Note: the PDK is modified. The flow below ran on ASAP7 with modified .lib files, in which the cells' delays, pin capacitances and power were randomly rescaled. The results are therefore not those of the original ASAP7. The other PDK files (.lef, .gds, wire RC) are unchanged.

<file path="config.mk">
export PLATFORM = asap7
export DESIGN_NAME = mips_cpu_bus_readback_flat
export DESIGN_NICKNAME = d
export VERILOG_FILES = /design/src/rtl/mips_cpu_pkg.sv /design/src/rtl/mips_cpu_bus_readback_if.sv /design/src/rtl/mips_cpu_bus_load_align.sv /design/src/rtl/mips_cpu_bus_readback.sv /design/src/flat_wrapper.sv
export SDC_FILE = /design/constraint.sdc
export NUM_CORES = 1
export LEC_CHECK = 0
export ABC_CLOCK_PERIOD_IN_PS = 160
export BC_NLDM_LIB_FILES = /design/modified/asap7sc7p5t_AO_RVT_FF_nldm_211120.lib /design/modified/asap7sc7p5t_INVBUF_RVT_FF_nldm_220122.lib /design/modified/asap7sc7p5t_OA_RVT_FF_nldm_211120.lib /design/modified/asap7sc7p5t_SIMPLE_RVT_FF_nldm_211120.lib /design/modified/asap7sc7p5t_SEQ_RVT_FF_nldm_220123.lib
export BUFFER_PORTS_ARGS = -buffer_cell BUFx4_ASAP7_75t_R
export CORE_ASPECT_RATIO = 1.5
export CORE_MARGIN = 2.5
export CORE_UTILIZATION = 51
export CORNER = BC
export CTS_CLUSTER_SIZE = 14
export DETAILED_ROUTE_END_ITERATION = 7
export PLACE_DENSITY = 0.9
export SLEW_MARGIN = 20
export SYNTH_ARGS = -nofsm -noshare
export SYNTH_HDL_FRONTEND = slang
export SYNTH_SLANG_ARGS = --single-unit
</file>
<file path="constraint.sdc">
# times in ps, capacitances in fF
create_clock -name clk -period 160 [get_ports clk]
set_input_delay 0 -clock clk [delete_from_list [all_inputs] [get_ports clk]]
set_output_delay 0 -clock clk [all_outputs]
set_load 5 [all_outputs]
</file>
<file path="src/rtl/mips_cpu_pkg.sv">
// Shared MIPS bus CPU types: load-type encoding (decoder, request block, readback)
// and the bus readback state machine states.
package mips_cpu_pkg;

    typedef enum logic [2:0] {
        LT_LW  = 3'd0,
        LT_LB  = 3'd1,
        LT_LBU = 3'd2,
        LT_LH  = 3'd3,
        LT_LHU = 3'd4,
        LT_LWL = 3'd5,
        LT_LWR = 3'd6
    } load_type_t;

    typedef enum logic [1:0] {
        ST_IDLE = 2'd0,
        ST_WAIT = 2'd1,
        ST_DONE = 2'd2
    } rb_state_t;

endpackage

</file>
<file path="src/rtl/mips_cpu_bus_readback_if.sv">
// Memory bus signals seen by the readback stage: request strobes from the
// request block, plus the memory's waitrequest/readdata responses.
interface mips_cpu_bus_readback_if;
    logic        read;
    logic        write;
    logic        fetch;
    logic        waitrequest;
    logic [31:0] readdata;

    modport master (output read, write, fetch, input waitrequest, readdata);
    modport slave  (input read, write, fetch, waitrequest, readdata);
endinterface

</file>
<file path="src/rtl/mips_cpu_bus_load_align.sv">
// Combinational load alignment: lane select, sign/zero extension and
// LWL/LWR merge of a little-endian memory word into a register value.
module mips_cpu_bus_load_align
    import mips_cpu_pkg::*;
(
    input  logic [31:0] readdata,
    input  load_type_t  load_type,
    input  logic [1:0]  addr_offset,
    input  logic [31:0] rt_old,
    output logic [31:0] aligned
);
    logic [7:0]  byte_sel;
    logic [15:0] half_sel;
    logic [4:0]  shl;
    logic [4:0]  shr;
    logic [31:0] mask_keep_low;
    logic [31:0] mask_keep_high;

    assign byte_sel       = readdata[{addr_offset, 3'b000} +: 8];
    assign half_sel       = readdata[{addr_offset[1], 4'b0000} +: 16];
    assign shl            = {2'd3 - addr_offset, 3'b000};
    assign shr            = {addr_offset, 3'b000};
    // LWL keeps the rt bytes below the shifted word, LWR keeps those above it
    assign mask_keep_low  = (32'h1 << shl) - 32'd1;
    assign mask_keep_high = ~(32'hFFFF_FFFF >> shr);

    always_comb begin
        aligned = readdata;
        case (load_type)
            LT_LB:   aligned = {{24{byte_sel[7]}}, byte_sel};
            LT_LBU:  aligned = {24'd0, byte_sel};
            LT_LH:   aligned = {{16{half_sel[15]}}, half_sel};
            LT_LHU:  aligned = {16'd0, half_sel};
            LT_LWL:  aligned = (readdata << shl) | (rt_old & mask_keep_low);
            LT_LWR:  aligned = (readdata >> shr) | (rt_old & mask_keep_high);
            default: aligned = readdata;
        endcase
    end
endmodule

</file>
<file path="src/rtl/mips_cpu_bus_readback.sv">
// Bus response stage: tracks bus accesses through waitrequest, stalls the CPU,
// captures fetches/loads. Optional bus timeout under MIPS_CPU_BUS_TIMEOUT_EN.
module mips_cpu_bus_readback
    import mips_cpu_pkg::*;
#(
    parameter int TIMEOUT_CYCLES = 255
) (
    input  logic                           clk,
    input  logic                           reset,
    mips_cpu_bus_readback_if.slave         bus,
    input  load_type_t                     load_type,
    input  logic [1:0]                     addr_offset,
    input  logic [31:0]                    rt_old,
    output logic                           stall,
    output logic [31:0]                    instr,
    output logic [31:0]                    load_data,
    output logic                           load_valid,
    output logic                           bus_error
);
    rb_state_t   state_reg, state_next;
    logic [31:0] instr_reg;
    logic [31:0] load_data_reg;
    logic        load_valid_reg;
    logic        bus_error_reg;
    logic        timeout_hit;
    logic        req;
    logic        complete;
    logic [31:0] aligned;

    assign req = bus.read | bus.write;

    mips_cpu_bus_load_align u_align (
        .readdata    (bus.readdata),
        .load_type   (load_type),
        .addr_offset (addr_offset),
        .rt_old      (rt_old),
        .aligned     (aligned)
    );

`ifdef MIPS_CPU_BUS_TIMEOUT_EN
    localparam int CNT_W = ($clog2(TIMEOUT_CYCLES + 1) > 8) ? 8 : $clog2(TIMEOUT_CYCLES + 1);
    localparam logic [CNT_W-1:0] CNT_LAST = CNT_W'(TIMEOUT_CYCLES - 1);

    // Counts stall cycles of the current access; the accepting cycle is the first
    logic [CNT_W-1:0] wait_cnt_reg;

    assign timeout_hit = (state_reg == ST_WAIT) && req && bus.waitrequest
                         && (wait_cnt_reg >= CNT_LAST);

    always_ff @(posedge clk) begin
        if (reset) begin
            wait_cnt_reg  <= '0;
            bus_error_reg <= 1'b0;
        end else begin
            wait_cnt_reg <= (state_next == ST_WAIT) ? wait_cnt_reg + 1'b1 : '0;
            if (timeout_hit)
                bus_error_reg <= 1'b1;
        end
    end
`else
    logic unused_cfg;
    assign unused_cfg    = (TIMEOUT_CYCLES == 0);
    assign timeout_hit   = 1'b0;
    assign bus_error_reg = 1'b0;
`endif

    always_comb begin
        state_next = state_reg;
        complete   = 1'b0;
        case (state_reg)
            ST_IDLE, ST_DONE: begin
                state_next = ST_IDLE;
                if (req && !bus_error_reg) begin
                    if (bus.waitrequest) begin
                        state_next = ST_WAIT;
                    end else begin
                        complete   = 1'b1;
                        state_next = bus.read ? ST_DONE : ST_IDLE;
                    end
                end
            end
            ST_WAIT: begin
                // Strobe dropped mid-access: abandon without capture
                if (!req) begin
                    state_next = ST_IDLE;
                end else if (!bus.waitrequest) begin
                    complete   = 1'b1;
                    state_next = bus.read ? ST_DONE : ST_IDLE;
                end else if (timeout_hit) begin
                    state_next = ST_IDLE;
                end
            end
            default: state_next = ST_IDLE;
        endcase
    end

    always_ff @(posedge clk) begin
        if (reset) begin
            state_reg      <= ST_IDLE;
            instr_reg      <= '0;
            load_data_reg  <= '0;
            load_valid_reg <= 1'b0;
        end else begin
            state_reg      <= state_next;
            load_valid_reg <= complete && bus.read && !bus.fetch;
            if (complete && bus.read) begin
                if (bus.fetch)
                    instr_reg <= bus.readdata;
                else
                    load_data_reg <= aligned;
            end
        end
    end

    assign stall      = req & bus.waitrequest & ~bus_error_reg;
    assign instr      = instr_reg;
    assign load_data  = load_data_reg;
    assign load_valid = load_valid_reg;
    assign bus_error  = bus_error_reg;
endmodule

</file>
<file path="src/flat_wrapper.sv">
// flat-port wrapper written by rule: the top's interface ports become plain ports
module mips_cpu_bus_readback_flat import mips_cpu_pkg::*;
#(
    parameter int TIMEOUT_CYCLES = 255
)
  (clk, reset, load_type, addr_offset, rt_old, stall, instr, load_data, load_valid, bus_error, bus_read, bus_write, bus_fetch, bus_waitrequest, bus_readdata);
  mips_cpu_bus_readback_if bus_i ();
  input  logic clk;
  input  logic reset;
  input  load_type_t load_type;
  input  logic [1:0] addr_offset;
  input  logic [31:0] rt_old;
  output logic stall;
  output logic [31:0] instr;
  output logic [31:0] load_data;
  output logic load_valid;
  output logic bus_error;
  input wire logic [$bits(bus_i.read)-1:0] bus_read;
  input wire logic [$bits(bus_i.write)-1:0] bus_write;
  input wire logic [$bits(bus_i.fetch)-1:0] bus_fetch;
  input wire logic [$bits(bus_i.waitrequest)-1:0] bus_waitrequest;
  input wire logic [$bits(bus_i.readdata)-1:0] bus_readdata;
  assign bus_i.read = bus_read;
  assign bus_i.write = bus_write;
  assign bus_i.fetch = bus_fetch;
  assign bus_i.waitrequest = bus_waitrequest;
  assign bus_i.readdata = bus_readdata;
  mips_cpu_bus_readback #(.TIMEOUT_CYCLES(TIMEOUT_CYCLES)) u_core (.clk(clk), .reset(reset), .bus(bus_i), .load_type(load_type), .addr_offset(addr_offset), .rt_old(rt_old), .stall(stall), .instr(instr), .load_data(load_data), .load_valid(load_valid), .bus_error(bus_error));
endmodule
</file>
<file path="asap7_excerpts/config.mk">
# From asap7/config.mk (excerpt)
# A value set with ?= is a default, which the design's own settings replace.
export DONT_USE_CELLS          = *x1p*_ASAP7* *xp*_ASAP7*
export DONT_USE_CELLS          += SDF* ICG*
export MIN_ROUTING_LAYER       ?= M2
export MIN_CLK_ROUTING_LAYER   ?= M4
export MAX_ROUTING_LAYER       ?= M7
</file>
<file path="asap7_excerpts/tech.lef">
# From asap7/lef/asap7_tech_1x_201209.lef (excerpt)
LAYER M2
  TYPE ROUTING ;
  DIRECTION HORIZONTAL ;
  WIDTH 0.018 ;
  PITCH 0.045 0.036 ;
END M2
LAYER M3
  TYPE ROUTING ;
  DIRECTION VERTICAL ;
  PITCH 0.036 ;
  WIDTH 0.018 ;
END M3
LAYER M4
  TYPE ROUTING ;
  DIRECTION HORIZONTAL ;
  PITCH 0.048 ;
  WIDTH 0.024 ;
END M4
LAYER M5
  TYPE ROUTING ;
  DIRECTION VERTICAL ;
  PITCH 0.048 ;
  WIDTH 0.024 ;
END M5
LAYER M6
  TYPE ROUTING ;
  DIRECTION HORIZONTAL ;
  PITCH 0.064 ;
  WIDTH 0.032 ;
END M6
LAYER M7
  TYPE ROUTING ;
  DIRECTION VERTICAL ;
  PITCH 0.064 ;
  WIDTH 0.032 ;
  TYPE ROUTING ;
  DIRECTION VERTICAL ;
END M7
# From asap7/lef/asap7sc7p5t_28_R_1x_220121a.lef (excerpt)
SITE asap7sc7p5t
  CLASS CORE ;
  SIZE 0.054 BY 0.270 ;
END asap7sc7p5t
</file>
<file path="asap7_excerpts/setRC.tcl">
# From asap7/setRC.tcl (excerpt)
# Resistance in kohm and capacitance in fF, per um of wire. Final timing uses extracted values instead.
set_layer_rc -layer M2 -resistance 4.62311E-02 -capacitance 1.84542E-01
set_layer_rc -layer M3 -resistance 3.63251E-02 -capacitance 1.53955E-01
set_layer_rc -layer M4 -resistance 2.03083E-02 -capacitance 1.89434E-01
set_layer_rc -layer M5 -resistance 1.93005E-02 -capacitance 1.71593E-01
set_layer_rc -layer M6 -resistance 1.18619E-02 -capacitance 1.76146E-01
set_layer_rc -layer M7 -resistance 1.25311E-02 -capacitance 1.47030E-01
set_wire_rc -signal -resistance 3.23151E-02 -capacitance 1.73323E-01
set_wire_rc -clock -resistance 5.13971E-02 -capacitance 1.44549E-01
</file>
<file path="asap7_excerpts/modified/cells.lib">
/* modified .lib (not the original values) */
/* An excerpt, not the whole library; the values are the modified ones that the flow read. Cells:
   for some kinds of gate, the type with the most total area after synthesis of run 1. It also
   covers part of the worst setup path after layout of run 1. Delay tables are given for some arcs
   of that path, cut to the rows and columns near its slews and loads. Further tables are examples,
   with their first few index points only. All files have the units and conditions of the first.
   Everything else is left out. */
/* /design/modified/asap7sc7p5t_AO_RVT_FF_nldm_211120.lib (modified) */
library (asap7sc7p5t_AO_RVT_FF_nldm_211120) {
  delay_model : table_lookup;
  capacitive_load_unit (1,ff);
  leakage_power_unit : "1pW";
  time_unit : "1ps";
  voltage_unit : "1V";
  nom_voltage : 0.77;
  lu_table_template (delay_template_7x7_x1) {
    variable_1 : input_net_transition;
    variable_2 : total_output_net_capacitance;
  }
  power_lut_template (power_template_7x7_x1) {
    variable_1 : input_transition_time;
    variable_2 : total_output_net_capacitance;
  }
  cell (AO21x1_ASAP7_75t_R) {
    area : 0.08748;
    leakage_power () {
      value : 135.325;
    }
    pin (Y) {
      direction : output;
      function : "(A1 * A2) + (B)";
      timing () {
        related_pin : "A1";
        timing_sense : positive_unate;
        timing_type : combinational;
        cell_rise (delay_template_7x7_x1) {
          index_1 ("5, 10, 20");
          index_2 ("0.72, 1.44");
          values ( \
            "12.0594, 14.2841", \
            "12.9181, 15.1464", \
            "14.3398, 16.6088" \
          );
        }
      }
      internal_power () {
        related_pin : "B";
        when : "(!A1 * !A2)";
        rise_power (power_template_7x7_x1) {
          index_1 ("5, 10");
          index_2 ("0.72, 1.44");
          values ( \
            "0.104633, 0.109555", \
            "0.0996089, 0.103659" \
          );
        }
      }
    }
    pin (A1) {
      direction : input;
      capacitance : 0.601408;
    }
    pin (A2) {
      direction : input;
      capacitance : 0.615148;
    }
    pin (B) {
      direction : input;
      capacitance : 0.615429;
    }
  }
}
/* /design/modified/asap7sc7p5t_INVBUF_RVT_FF_nldm_220122.lib (modified) */
library (asap7sc7p5t_INVBUF_RVT_FF_nldm_211120) {
  lu_table_template (delay_template_7x7_x1) {
    variable_1 : input_net_transition;
    variable_2 : total_output_net_capacitance;
  }
  cell (BUFx12f_ASAP7_75t_R) {
    area : 0.26244;
    pin (Y) {
      direction : output;
      function : "A";
      timing () {
        related_pin : "A";
        timing_sense : positive_unate;
        timing_type : combinational;
        cell_fall (delay_template_7x7_x1) {
          index_1 ("10, 20, 40");
          index_2 ("5.76, 11.52");
          values ( \
            "13.0235, 14.6668", \
            "15.8528, 17.5088", \
            "19.9508, 21.6917" \
          );
        }
      }
    }
    pin (A) {
      direction : input;
      capacitance : 1.92529;
    }
  }
  cell (BUFx2_ASAP7_75t_R) {
    area : 0.0729;
    leakage_power () {
      value : 137.426;
    }
    pin (Y) {
      direction : output;
      function : "A";
    }
    pin (A) {
      direction : input;
      capacitance : 0.427011;
    }
  }
  cell (BUFx6f_ASAP7_75t_R) {
    area : 0.1458;
    pin (Y) {
      direction : output;
      function : "A";
      timing () {
        related_pin : "A";
        timing_sense : positive_unate;
        timing_type : combinational;
        cell_rise (delay_template_7x7_x1) {
          index_1 ("10, 20, 40, 80");
          index_2 ("5.76, 11.52");
          values ( \
            "13.5786, 16.3159", \
            "15.9801, 18.7292", \
            "19.2899, 22.108", \
            "23.622, 26.5341" \
          );
        }
      }
    }
    pin (A) {
      direction : input;
      capacitance : 0.986538;
    }
  }
  cell (INVx1_ASAP7_75t_R) {
    area : 0.04374;
    leakage_power () {
      value : 42.0749;
    }
    pin (Y) {
      direction : output;
      function : "!A";
      timing () {
        related_pin : "A";
        timing_sense : negative_unate;
        timing_type : combinational;
        cell_rise (delay_template_7x7_x1) {
          index_1 ("5, 10");
          index_2 ("0.72, 1.44");
          values ( \
            "4.73622, 6.5371", \
            "6.08402, 8.07062" \
          );
        }
      }
    }
    pin (A) {
      direction : input;
      capacitance : 0.587996;
    }
  }
}
/* /design/modified/asap7sc7p5t_OA_RVT_FF_nldm_211120.lib (modified) */
library (asap7sc7p5t_OA_RVT_FF_nldm_211120) {
  lu_table_template (delay_template_7x7_x1) {
    variable_1 : input_net_transition;
    variable_2 : total_output_net_capacitance;
  }
  power_lut_template (power_template_7x7_x1) {
    variable_1 : input_transition_time;
    variable_2 : total_output_net_capacitance;
  }
  cell (OA211x2_ASAP7_75t_R) {
    area : 0.11664;
    leakage_power () {
      value : 201.062;
    }
    pin (Y) {
      direction : output;
      function : "(A1 * B * C) + (A2 * B * C)";
      timing () {
        related_pin : "A2";
        timing_sense : positive_unate;
        timing_type : combinational;
        cell_rise (delay_template_7x7_x1) {
          index_1 ("10, 20, 40");
          index_2 ("1.44, 2.88");
          values ( \
            "21.7219, 24.8116", \
            "24.7809, 27.8496", \
            "29.2809, 32.427" \
          );
        }
      }
      internal_power () {
        related_pin : "C";
        when : "(!A1 * A2 * B)";
        rise_power (power_template_7x7_x1) {
          index_1 ("5, 10, 20");
          index_2 ("1.44, 2.88");
          values ( \
            "0.212846, 0.218411", \
            "0.210873, 0.216249", \
            "0.208423, 0.212964" \
          );
        }
      }
    }
    pin (A1) {
      direction : input;
      capacitance : 0.427521;
    }
    pin (A2) {
      direction : input;
      capacitance : 0.450631;
    }
    pin (B) {
      direction : input;
      capacitance : 0.345243;
    }
    pin (C) {
      direction : input;
      capacitance : 0.353336;
    }
  }
}
/* /design/modified/asap7sc7p5t_SIMPLE_RVT_FF_nldm_211120.lib (modified) */
library (asap7sc7p5t_SIMPLE_RVT_FF_nldm_250407) {
  lu_table_template (delay_template_7x7) {
    variable_1 : input_net_transition;
    variable_2 : total_output_net_capacitance;
  }
  cell (AND2x2_ASAP7_75t_R) {
    area : 0.08748;
    cell_leakage_power : 184.607;
    leakage_power () {
      value : 184.607;
    }
    pin (Y) {
      direction : output;
      function : "(A * B)";
    }
    pin (A) {
      direction : input;
      capacitance : 0.412835;
    }
    pin (B) {
      direction : input;
      capacitance : 0.421218;
    }
  }
  cell (AND3x4_ASAP7_75t_R) {
    area : 0.20412;
    pin (Y) {
      direction : output;
      function : "(A * B * C)";
      timing () {
        related_pin : "A";
        timing_sense : positive_unate;
        timing_type : combinational;
        cell_fall (delay_template_7x7) {
          index_1 ("5, 10, 20, 40");
          index_2 ("2.88, 5.76");
          values ( \
            "19.3904, 22.208", \
            "21.2837, 24.0799", \
            "25.0761, 27.8678", \
            "31.3974, 34.3118" \
          );
        }
      }
    }
    pin (A) {
      direction : input;
      capacitance : 0.79224;
    }
    pin (B) {
      direction : input;
      capacitance : 0.759718;
    }
    pin (C) {
      direction : input;
      capacitance : 0.785619;
    }
  }
  cell (NAND2x1_ASAP7_75t_R) {
    area : 0.08748;
    cell_leakage_power : 92.739;
    leakage_power () {
      value : 92.739;
    }
    pin (Y) {
      direction : output;
      function : "(!A) + (!B)";
    }
    pin (A) {
      direction : input;
      capacitance : 0.981872;
    }
    pin (B) {
      direction : input;
      capacitance : 0.9833;
    }
  }
  cell (NAND2x2_ASAP7_75t_R) {
    area : 0.1458;
    pin (Y) {
      direction : output;
      function : "(!A) + (!B)";
      timing () {
        related_pin : "B";
        timing_sense : negative_unate;
        timing_type : combinational;
        cell_rise (delay_template_7x7) {
          index_1 ("5, 10");
          index_2 ("2.88, 5.76, 11.52");
          values ( \
            "10.722, 15.79, 25.6131", \
            "12.7532, 17.8454, 27.734" \
          );
        }
      }
    }
    pin (A) {
      direction : input;
      capacitance : 1.91017;
    }
    pin (B) {
      direction : input;
      capacitance : 2.0218;
    }
  }
  cell (NOR2x1_ASAP7_75t_R) {
    area : 0.08748;
    cell_leakage_power : 91.7458;
    leakage_power () {
      value : 91.7458;
    }
    pin (Y) {
      direction : output;
      function : "(!A * !B)";
      timing () {
        related_pin : "A";
        timing_sense : negative_unate;
        timing_type : combinational;
        cell_rise (delay_template_7x7) {
          index_1 ("5, 10");
          index_2 ("0.72, 1.44, 2.88");
          values ( \
            "5.90341, 7.54702, 10.7617", \
            "6.96379, 8.65986, 11.8906" \
          );
        }
      }
    }
    pin (A) {
      direction : input;
      capacitance : 0.81708;
    }
    pin (B) {
      direction : input;
      capacitance : 0.828143;
    }
  }
  cell (OR2x2_ASAP7_75t_R) {
    area : 0.08748;
    pin (Y) {
      direction : output;
      function : "(A) + (B)";
      timing () {
        related_pin : "B";
        timing_sense : positive_unate;
        timing_type : combinational;
        cell_fall (delay_template_7x7) {
          index_1 ("5, 10, 20");
          index_2 ("2.88, 5.76");
          values ( \
            "16.6183, 20.2689", \
            "17.9489, 21.5975", \
            "20.6327, 24.2897" \
          );
        }
      }
    }
    pin (A) {
      direction : input;
      capacitance : 0.373177;
    }
    pin (B) {
      direction : input;
      capacitance : 0.371827;
    }
  }
  cell (OR3x1_ASAP7_75t_R) {
    area : 0.08748;
    cell_leakage_power : 114.307;
    leakage_power () {
      value : 114.307;
    }
    pin (Y) {
      direction : output;
      function : "(A) + (B) + (C)";
    }
    pin (A) {
      direction : input;
      capacitance : 0.424902;
    }
    pin (B) {
      direction : input;
      capacitance : 0.398572;
    }
    pin (C) {
      direction : input;
      capacitance : 0.420074;
    }
  }
  cell (TIELOx1_ASAP7_75t_R) {
    area : 0.04374;
    cell_leakage_power : 1.40981;
    leakage_power () {
      value : 1.40981;
    }
    pin (L) {
      direction : output;
      function : "0";
    }
  }
  cell (XNOR2x1_ASAP7_75t_R) {
    area : 0.17496;
    cell_leakage_power : 150.415;
    leakage_power () {
      value : 150.415;
    }
    pin (Y) {
      direction : output;
      function : "(A * B) + (!A * !B)";
      timing () {
        related_pin : "A";
        timing_sense : non_unate;
        timing_type : combinational;
        cell_rise (delay_template_7x7) {
          index_1 ("5, 10");
          index_2 ("0.72, 1.44");
          values ( \
            "8.22887, 10.4277", \
            "9.96952, 12.1269" \
          );
        }
      }
    }
    pin (A) {
      direction : input;
      capacitance : 1.46266;
    }
    pin (B) {
      direction : input;
      capacitance : 1.47834;
    }
  }
}
/* /design/modified/asap7sc7p5t_SEQ_RVT_FF_nldm_220123.lib (modified) */
library (asap7sc7p5t_SEQ_RVT_FF_nldm_220123) {
  lu_table_template (delay_template_7x7) {
    variable_1 : input_net_transition;
    variable_2 : total_output_net_capacitance;
  }
  power_lut_template (passive_power_template_7x1) {
    variable_1 : input_transition_time;
  }
  cell (DFFHQNx1_ASAP7_75t_R) {
    area : 0.2916;
    leakage_power () {
      value : 271.256;
    }
    pin (QN) {
      direction : output;
      function : "IQN";
      timing () {
        related_pin : "CLK";
        timing_sense : non_unate;
        timing_type : rising_edge;
        cell_fall (delay_template_7x7) {
          index_1 ("10, 20");
          index_2 ("0.72, 1.44");
          values ( \
            "45.2196, 50.0049", \
            "48.8577, 53.6444" \
          );
        }
      }
    }
    pin (CLK) {
      direction : input;
      capacitance : 0.422828;
      internal_power () {
        when : "(!D * !QN)";
        fall_power (passive_power_template_7x1) {
          index_1 ("5, 10");
          values ( \
            "0.642345, 0.63716" \
          );
        }
      }
    }
    pin (D) {
      direction : input;
      capacitance : 0.503293;
    }
    ff (IQN,IQNN) {
      clocked_on : "CLK";
      next_state : "!D";
    }
  }
}
</file>
The following results are with the modified .lib, not the original.
Word level (Yosys, flattened, before mapping):

Index checks and enable logic that the tools add are counted.
Widths: inputs -> output; s select.

* add/subtract/negate cells: 2
* $mul: 0
* div/mod/pow operators: 0
* $lt $le $gt $ge: 0
* equality and inequality tests: 9
* shifts and indexed selects: 6
* multiplexer cells: 10
* bitwise gates (word level): 8
* reduce and logical (&&, ||, !) cells: 8

Operator list (number)
* $pmux 32 s6: 1
* $and 32x32->32: 2
* $or 32x32->32: 2
* $not 32->32: 1
* $shiftx 32x6->16: 1
* $shiftx 32x6->8: 1
* $shl 1x5->32 const A: 1
* $shl 32x5->32: 1
* $shr 32x5->32: 1
* $shr 32x5->32 const A: 1
* $sub 32x1->32 const B: 1
* $mux 2: 5
* $eq 3x3->1 const B: 3
* $eq 3x2->1 const B: 2
* $pmux 2 s2: 1
* $reduce_and 2->1: 2
* $eq 3x1->1 const B: 1
* $mux 1: 3
* $ne 3x3->1 const B: 1
* $reduce_or 3->1: 1
* $eq 2x1->1 const B: 1
* $eq 2x2->1 const B: 1
* $logic_and 1x1->1: 2
* $logic_not 2->1: 1
* 6 further kinds: 6

* register bits: 67
* bits in latches: 0
* RAM bits: 0
* bits in read-only memories: 0
* input port bits: 75
* output and inout port bits: 67
* word-level logic and storage cells: 47
* memories kept: 0

Longest topological paths before layout:

Gate-level depths: netlist of run 1.

* word-level depth: 6
* gate-level depth with buffers: 8
* mapped depth without buffers: 5

Modules after synthesis:

From an unflattened synthesis of run 1, not the netlist that was laid out.

* cell total of the unflattened synthesis: 702
* area, all modules: 79.388 um^2

Modules (own cells, without submodules)
* mips_cpu_bus_readback: times used 1, cells an instance 361, area an instance 44.440 um^2, seq. area each 19.537 um^2
* mips_cpu_bus_load_align: times used 1, cells an instance 341, area an instance 34.948 um^2, seq. area each 0.000 um^2

Worst setup path after synthesis of run 1:

No wires, ideal clock.

* path type: reg-to-reg
* start: register u_core.state_reg[0]
* end: register u_core.instr_reg[8], in the netlist u_core.instr[8]
* setup time: 19.9 ps
* data arrival time: 160.8 ps
* data required time: 140.1 ps
* slack: -20.7 ps
* cell stages (with the launch flop): 8
* path buffers: 3
* period minus slack after synthesis: 180.7 ps
* cell sequence: DFFHQNx1 -> OR2x2 -> AND3x1 -> BUFx2 -> BUFx2 -> AO21x1 -> OA211x2 -> BUFx2

* cells in the longest elaborated chain, start to end: 5
* elaborated cells between the ends (all ways): 7
* those cells by class: eq/ne: 2; mux: 1; reduce/logical: 4

Ends and longest elaborated chain
* start: declaration: line mips_cpu_bus_readback.sv:20 `rb_state_t state_reg, state_next;`
* start signal: assignment: line mips_cpu_bus_readback.sv:104 `state_reg <= state_next;`
* $eq 2x2->1 (tied with other cells): line mips_cpu_bus_readback.sv:70 `case (state_reg)`
* $reduce_or 3->1 (no line) *
* $mux 1 *
* $logic_and 1x1->1 *: line mips_cpu_bus_readback.sv:106 `if (complete && bus.read) begin`
* $reduce_and 2->1 (no line) *
* end signal: assignment: line mips_cpu_bus_readback.sv:108 `instr_reg <= bus.readdata;`
* end: declaration: line mips_cpu_bus_readback.sv:21 `logic [31:0] instr_reg;`

Every way passes the cells marked *; elsewhere a longest branch is shown, timed or not.
A chain may end at the register's enable or synchronous reset.

Worst setup path after layout of run 1:

* start: register u_core.state_reg[0]
* end: register u_core.instr_reg[20], in the netlist u_core.instr[20]

Same word-level chain as after synthesis.

The excerpt's cells in the synthesized netlist of run 1:

Cells by type
* DFFHQNx1: number 67, area 19.537 um^2
* OA211x2: number 74, area 8.631 um^2
* AO21x1: number 90, area 7.873 um^2
* BUFx2: number 88, area 6.415 um^2
* AND2x2: number 47, area 4.112 um^2
* INVx1: number 90, area 3.937 um^2
* NAND2x1: number 38, area 3.324 um^2
* OR3x1: number 13, area 1.137 um^2
* NOR2x1: number 6, area 0.525 um^2
* OR2x2: number 4, area 0.350 um^2
* BUFx6f: number 2, area 0.292 um^2
* XNOR2x1: number 1, area 0.175 um^2
* NAND2x2: number 1, area 0.146 um^2
* TIELOx1: number 1, area 0.044 um^2
* types not in the excerpt (25): number 182, area 22.891 um^2
* total: number 704, area 79.388 um^2

Worst setup path after layout of run 1, arc by arc:

Extracted parasitics: loads include the wires, and delays are computed at the effective capacitance, not at the whole load.

* path type: reg-to-reg
* clock arrival at the launching flip-flop: 42.2 ps

Arc by arc
* DFFHQNx1: arc CLK->QN, edge in and out rise->fall, input wire delay 0.0 ps, slew at the input 15.4 ps, output load 0.41 fF, arc delay 45.1 ps
* OR2x2: arc B->Y, edge in and out fall->fall, input wire delay 0.0 ps, slew at the input 14.4 ps, output load 3.22 fF, arc delay 19.5 ps
* AND3x4: arc A->Y, edge in and out fall->fall, input wire delay 0.3 ps, slew at the input 11.3 ps, output load 3.01 fF, arc delay 21.7 ps
* BUFx12f: arc A->Y, edge in and out fall->fall, input wire delay 0.5 ps, slew at the input 10.5 ps, output load 10.37 fF, arc delay 14.1 ps
* NAND2x2: arc B->Y, edge in and out fall->rise, input wire delay 0.6 ps, slew at the input 9.1 ps, output load 4.63 fF, arc delay 15.3 ps
* BUFx6f: arc A->Y, edge in and out rise->rise, input wire delay 0.2 ps, slew at the input 35.5 ps, output load 8.77 fF, arc delay 18.4 ps
* OA211x2: arc A2->Y, edge in and out rise->rise, input wire delay 3.8 ps, slew at the input 17.8 ps, output load 0.55 fF, arc delay 22.2 ps

* data arrival time: 204.0 ps
* data required time: 192.7 ps
* slack: -11.3 ps

The following results are with the modified .lib, not the original.
==> results.toml, run 1 <==
[sta]
hold_violations = 0
rsz0062_at_grt = "yes"
relSlewSlack_pct = 81.37
fin_setup_tns_ps = -313.1
fmax_mhz = 5838
final-setup-viol-count = 54
tightest_slew_ps = 59.62
slew_violations = 0
timing.final.ws_setup_ps = -11.30
period_minus_slack_ps = 171.3
timing.hold.ws_ps = 1.021
timing.final.crit_share_pct = 107.1
finClkSkew_ps = 2.363

[setup_path]
max_stage_delay_ps = 45
crit_required_ps = 193
crit_path_top_delay_cell = "DFFHQNx1"
ff2ff_path_depth = 6
crit_type = "reg -> reg"
path_delay_family = "simple AND/OR/NAND/NOR gates"
cp-end-kind = "register"
crit_fanout = 12
worst-path-stages = 6
crit_path_start_kind = "register"
path_buf_inv = 2
path_cells = "OR2x2, AND3x4, BUFx12f, NAND2x2, BUFx6f, OA211x2"
arrival_ps = 204

[run]
maxCapViolations = 0

[route]
drt_first_pass_iters = 4
m4WireLength_um = 417
wl_um = 2932
via_per_inst = 7.830
wl_per_cell_um = 2.803
wl_m3_um = 1456
vias = 8190
wl_m2_um = 731
drc = 0
dr.first_iter.drc_count = 236
ant_nets = 0

[synthesis]
synth_area_leaders = "DFFHQNx1 (25%), OA211x2 (11%), AO21x1 (9.9%), BUFx2 (8.1%), OA21x2 (5.4%)"
ys.warnings.count = 1
syn_nets = 779
syn-cell-area_um2 = 79.39
synth_top_flop_cell = "DFFHQNx1"
synth_cell_types = 39
ys_ff_latch = 67
ys_async_sr_fraction_pct = 0
synth.largest_area_cell = "DFFHQNx1"
yosysTopAreaCellShare_pct = 24.61
netlist_instances = 704
synth-seq-area-share_pct = 24.61
syn_avg_cell_area_um2 = 0.1128

[clock_network]
clock-sinks = 67
numCtsBuffers = 9
clockBufferDepth = 2
tritoncts = "built"
cts_max_level = 3
cts.reportedPaths.clkPinSlew_ps = 17
clk_latency_ps = 42
root_buffer = "BUFx4"

[power]
p_leak_nw = 122.6
power_mw = 1.773
power_density_nw_per_um2 = 16430
peakVddDrop_mv = 8.636

[global_routing]
grt_pass1_wl_um = 4125
grt_overflow_total = 0
grt_pass1_vias = 7402
grt_usage_pct = 10.69
grt_max_degree = 44

[worst_hold_path]
min_path_cells = 5
hold_path.class = "in -> reg"

[placement]
dp_hpwl_um = 2051
preCtsSetupSlack_ps = -11.21
placed_area_um2 = 97.23
gp_congestion = 0.6165
io_buffer_count = 140

[outcome]
status = "finished with violations"
violations = "setup timing"

[cells_and_area]
final_nets = 1006
fin_area_um2 = 107.9
drive_above_1_share_pct = 55.13
diodes = 0
area_growth_pct = 35.94

[floorplanning]
dieArea_um2 = 308.0
fp.coreArea_um2 = 150.0
rows = 55
die_y_um = 20.28
die_w_um = 15.19
pin_count = 142
start_util_pct = 52.94
==> cells in the mapped netlist (7+ instances only) <==
cell and n:
AOI221x1 8, OR3x1 13, OAI21x1 32, OAI22x1 16
OA211x2 74, AO21x1 90, AOI22x1 16, BUFx2 88
NAND2x1 38, DFFHQNx1 67, AND2x2 47, INVx1 90
OA21x2 42, AO221x1 7, AND4x1 8, BUFx3 9
AND3x1 13
==> final cells by class <==
cell class | instances | area [um2]
tie cells | 1 | 0.04374
clock inverters | 6 | 0.4811
clock buffers | 10 | 1.035
flip-flops and latches | 67 | 19.54
multi-input cells | 446 | 48.77
repair buffers | 316 | 30.91
well taps | 110 | 3.208
fillers | 632 | 42.03
inverters | 90 | 3.937
==> where the power goes <==
| part | switching [mW] | internal [mW] |
|---|---|---|
| Clock | 0.228 | 0.184 |
| Combinational | 0.349 | 0.406 |
| Sequential | 0.0126 | 0.592 |
==> kinds of logic (layout without fill, tap and decap cells) <==
family | count (synthesis) | in the layout | share of synthesized area (%)
compound gates | 310 | 310 | 45.14
simple gates | 134 | 134 | 15.22
flops | 67 | 67 | 24.61
xor+xnor | 2 | 2 | 0.4224
buf+inv | 190 | 422 | 14.55
other cells | 1 | 1 | 0.05510
==> path summary, 6_finish.rpt <==
check / start / to / slack [ps]
setup reg to reg: u_core.state_reg[0] / u_core.instr[20] / -11
hold / removal: bus_readdata[17] / u_core.load_data[17] / 1
setup / recovery: u_core.state_reg[0] / u_core.instr[20] / -11
hold reg to reg: u_core.load_data[23] / u_core.load_data[23] / 45
==> worst reg2reg max path: stages, from the launching register on <==
cell and delay, ps:
DFFHQNx1 45, OR2x2 20, AND3x4 22, BUFx12f 15, NAND2x2 16, BUFx6f 19
OA211x2 26
==> timing repair <==
item,in CTS,in global routing
pin swaps,7,10
setup buffers,3,7
setup endpoints to repair,52,64
hold endpoints to repair,66,1
hold buffers,87,1
cloned,2,3
gates resized for setup,14,14
==> per-layer routing <==
layer	GRT usage [%]	part of all wire, %
M4	3.187	14
M6	0	0.14
M5	6.847	11
M2	18.94	25
M7	0	0
M3	22.89	50
==> metrics by stage <==
| step | util [%] | cells |
|---|---|---|
| floorplan | - | 704 |
| global placement | 64.84 | 927 |
| detailed placement | 64.84 | 927 |
| CTS | 70.84 | 1035 |
| global route | 71.97 | 1046 |
| finish | 71.97 | 1046 |
==> placed cells by master, fill, tap and decap left out, drive strengths merged, types with 6 or more instances in the layout <==
cell,count
BUF,326
AO32,6
AND2,47
NOR2,6
OA211,74
AND3,13
OAI22,16
OAI21,32
AO21,90
AND4,8
NAND2,39
DFFHQN,67
OA21,42
AOI22,16
INV,96
OR3,13
AO221,7
AOI221,8
(Power assumes the default switching activity.)
==> run 2, diff against run 1 <==
Settings changed: CORE_MARGIN 2.5 to unset.
The following results are with the modified .lib, not the original.
==> results.toml, run 2 (same netlist as run 1, synthesis figures left out) <==
[sta]
timing.final.ws_setup_ps = -8.937
finClkSkew_ps = 2.021
tightest_slew_ps = 66.72
slew_violations = 0
hold_violations = 0
timing.hold.ws_ps = 1.548
rsz0062_at_grt = "yes"
timing.final.crit_share_pct = 105.6
final-setup-viol-count = 51
period_minus_slack_ps = 168.9
relSlewSlack_pct = 79.15
fmax_mhz = 5919

[run]
maxCapViolations = 0

[power]
power_mw = 1.743
peakVddDrop_mv = 7.294
power_density_nw_per_um2 = 16310
p_leak_nw = 119.8

[clock_network]
numCtsBuffers = 9
clk_latency_ps = 42
clock-sinks = 67
tritoncts = "built"
root_buffer = "BUFx4"
cts.reportedPaths.clkPinSlew_ps = 16
cts_max_level = 3
clockBufferDepth = 2

[route]
wl_um = 2607
vias = 8035
drc = 0
ant_nets = 0
via_per_inst = 7.689
wl_per_cell_um = 2.495
drt_first_pass_iters = 4
dr.first_iter.drc_count = 235

[worst_hold_path]
hold_path.class = "in -> reg"
hp-start = "bus_readdata[18]"

[floorplanning]
start_util_pct = 51.72
pin_count = 142
rows = 56
die_y_um = 17.28
fp.coreArea_um2 = 153.5
die_w_um = 12.19
dieArea_um2 = 210.6

[cells_and_area]
final_common_cell = "BUFx4"
seqCellArea_um2 = 19.54
diodes = 0
drive_above_1_share_pct = 54.66
area_growth_pct = 34.60
final_cell_mix = "BUFx4 (149), INVx1 (90), AO21x1 (90)"
layoutNonFillerInstCount = 1045
final_nets = 1003
multi_input_area_um2 = 48.49
fillers = 662

[setup_path]
crit_type = "reg -> reg"
cp-end-kind = "register"
crit_required_ps = 187
crit_path_start_kind = "register"
arrival_ps = 196
crit_fanout = 7
r2r-start = "u_core.state_reg[0]"
startpoint = "u_core.state_reg[0]"

[outcome]
violations = "setup timing"
status = "finished with violations"

[placement]
preCtsSetupSlack_ps = -9.780
io_buffer_count = 140
dp_hpwl_um = 1835
placedCellCount = 939
gp_congestion = 0.6111

[global_routing]
grt_overflow_total = 0
grt_pass1_vias = 7527
grt_max_degree = 44
grt_pass1_wl_um = 3874
grt_usage_pct = 14.63
run 2: cell types whose count changed in the layout (fill, tap and decap cells not counted), sizes merged:
cell | previous run | this run
BUF | 326 | 322
INV | 96 | 97
run 2: path summary, 6_finish.rpt:
path / end / slack [ps] / depth (start not counted)
worst max-delay path: u_core.load_data[8] / -9 / 6
worst min-delay path: u_core.load_data[18] / 2 / 5
worst max register to register: u_core.load_data[8] / -9 / 6
worst min register to register: u_core.load_data[20] / 46 / 1
run 2: layer usage:
metal	wire, um	share of wire, %	GRT usage (%)	vias to the layer above
M1	-	-	-	2896
M2	655	25	27.53	4092
M3	1374	53	32.53	846
M4	376	14	3.250	195
M5	192	7.4	7.255	4
M6	4	0.15	0.2111	2
M7	3	0.12	0.1871	-
run 2: critical path, stage by stage (launching register included):
cell      delay [ps]
DFFHQNx1          48
OR2x2             16
AND3x1            24
BUFx6f            16
NAND2x1           15
BUFx3             20
AOI221x1          12
run 2: cell type report:
class	count	share of cell area (%)
Multi-Input combinational cell	446	45.38
Timing Repair Buffer	313	28.22
Sequential cell	67	18.28
Inverter	90	3.684
Tap cell	112	3.056
Clock buffer	9	0.8596
Clock inverter	7	0.4776
Tie cell	1	0.04093
run 2: power breakdown:
group	internal (mW)	total, mW	switching (mW)
Sequential	0.592	0.604	0.0123
Combinational	0.403	0.746	0.343
Clock	0.168	0.392	0.225
Total	1.16	1.74	0.580
run 2: timing repair:
| item | in CTS | in global routing |
|---|---|---|
| gates cloned | 0 | 1 |
| setup endpoints to repair | 26 | 60 |
| resized for setup | 1 | 7 |
| setup buffers | 0 | 1 |
| endpoints found under the hold margin | 65 | 0 |
| pin swaps | 2 | 5 |
| hold buffers | 88 | 0 |
run 2: per-stage QoR:
step                utilization (%)  setup TNS, ps  area [um2]
floorplan                         -         -316.8       81.20
global placement              64.14         -302.0       98.46
detailed placement            64.14         -348.5       98.46
CTS                           69.33         -18.96       106.4
global route                  69.61         -292.6       106.9
finish                        69.61         -164.5       106.9
==> run 3, diff against run 2 <==
Settings changed: PLACE_DENSITY 0.9 to 0.85.
The following results are with the modified .lib, not the original.
==> results.toml, run 3 (same netlist as run 1, synthesis figures left out) <==
[sta]
rsz0062_at_grt = "yes"
hold_violations = 0
period_minus_slack_ps = 165.7
relSlewSlack_pct = 80.57
timing.hold.ws_ps = 0.9285
timing.final.crit_share_pct = 103.6
final-setup-viol-count = 40
timing.final.ws_setup_ps = -5.713
slew_violations = 0
tightest_slew_ps = 62.19
finClkSkew_ps = 2.103
fmax_mhz = 6035

[worst_hold_path]
hold_path.class = "in -> reg"

[clock_network]
cts_max_level = 3
clockBufferDepth = 2
cts.reportedPaths.clkPinSlew_ps = 15
clk_latency_ps = 42
numCtsBuffers = 9
tritoncts = "built"
root_buffer = "BUFx4"
clock-sinks = 67

[cells_and_area]
fillers = 716
diodes = 0
final_nets = 1004
area_growth_pct = 34.95
final_common_cell = "BUFx4"
drive_above_1_share_pct = 54.71
layoutNonFillerInstCount = 1046
fin_util_pct = 69.79
final_cell_mix = "BUFx4 (149), INVx1 (90), AO21x1 (90)"

[power]
peakVddDrop_mv = 7.243
power_density_nw_per_um2 = 16260
power_mw = 1.742
p_leak_nw = 120.6

[placement]
gp_congestion = 0.6208
preCtsSetupSlack_ps = -10.49
dp_hpwl_um = 1906
placedCellCount = 939
io_buffer_count = 140

[route]
drt_first_pass_iters = 4
ant_nets = 0
wl_m2_um = 663
drc = 0
m4WireLength_um = 340
vias = 7952
wl_m3_um = 1325
wl_um = 2571
dr.first_iter.drc_count = 271
wl_per_cell_um = 2.458
via_per_inst = 7.602

[global_routing]
grt_pass1_wl_um = 3858
grt_pass1_vias = 7606
grt_max_degree = 44
grt_overflow_total = 0
grt_usage_pct = 14.48

[outcome]
violations = "setup timing"
status = "finished with violations"

[floorplanning]
start_util_pct = 51.72
die_w_um = 12.19
fp.coreArea_um2 = 153.5
die_y_um = 17.28
dieArea_um2 = 210.6
pin_count = 142
rows = 56

[setup_path]
cp-end-kind = "register"
crit_path_start_kind = "register"
arrival_ps = 199
crit_fanout = 7
crit_type = "reg -> reg"
crit_required_ps = 193

[run]
maxCapViolations = 0
==> run 3: changes by cell type in the layout (fill, tap and decap cells not counted), sizes merged <==
cell | before | now
BUF | 322 | 323
==> run 3: per-stage QoR <==
step | setup TNS (ps) | cell area [um2]
after floorplan | -316.8 | 81.20
after global placement | -291.5 | 98.23
after detailed placement | -364.6 | 98.23
after CTS | -9.296 | 106.1
after global routing | -280.5 | 107.1
final | -129.0 | 107.1
==> run 3: critical path, cell delays in order (launching register included) <==
cell      delay (ps)
DFFHQNx1          48
OR2x2             17
AND5x2            38
BUFx6f            17
OA21x2            17
AO32x1            18
==> run 3: report_power, final <==
group          total (mW)  switching [mW]  internal [mW]
combinational       0.745           0.340          0.404
clock               0.392           0.224          0.168
sequential          0.605          0.0122          0.592
==> run 3: per-layer routing <==
metal  share of wire (%)  global-route usage, %
M7                     0                      0
M6                     0                      0
M5                   9.4                  8.667
M4                    13                  3.288
M3                    52                  31.41
M2                    26                  27.02
==> run 3: final timing paths <==
kind                              from                    to  slack, ps  cells after the start
setup / recovery   u_core.state_reg[1]   u_core.load_data[7]         -6                      5
hold / removal         bus_readdata[1]   u_core.load_data[1]        0.9                      4
setup reg to reg   u_core.state_reg[1]   u_core.load_data[7]         -6                      5
hold reg to reg   u_core.load_data[25]  u_core.load_data[25]         46                      1
==> run 3: final cells by class <==
type	instances	area, um2	share of cell area, %
inverter	90	3.937	3.674
sequential	67	19.54	18.24
tie	1	0.04374	0.04083
multi-input combinational	446	48.58	45.35
clock buffer	9	0.9185	0.8574
timing repair buffer	314	30.33	28.31
clock inverter	7	0.5249	0.4899
tap	112	3.266	3.048
==> run 3: repair_timing <==
item / 4_1_cts / 5_1_grt
endpoints found under the setup margin: 30 / 56
gates resized for setup: 7 / 8
cloned: 1 / 2
endpoints found under the hold margin: 65 / 4
setup buffers: 0 / 1
pin swaps: 5 / 3
hold buffers: 83 / 4
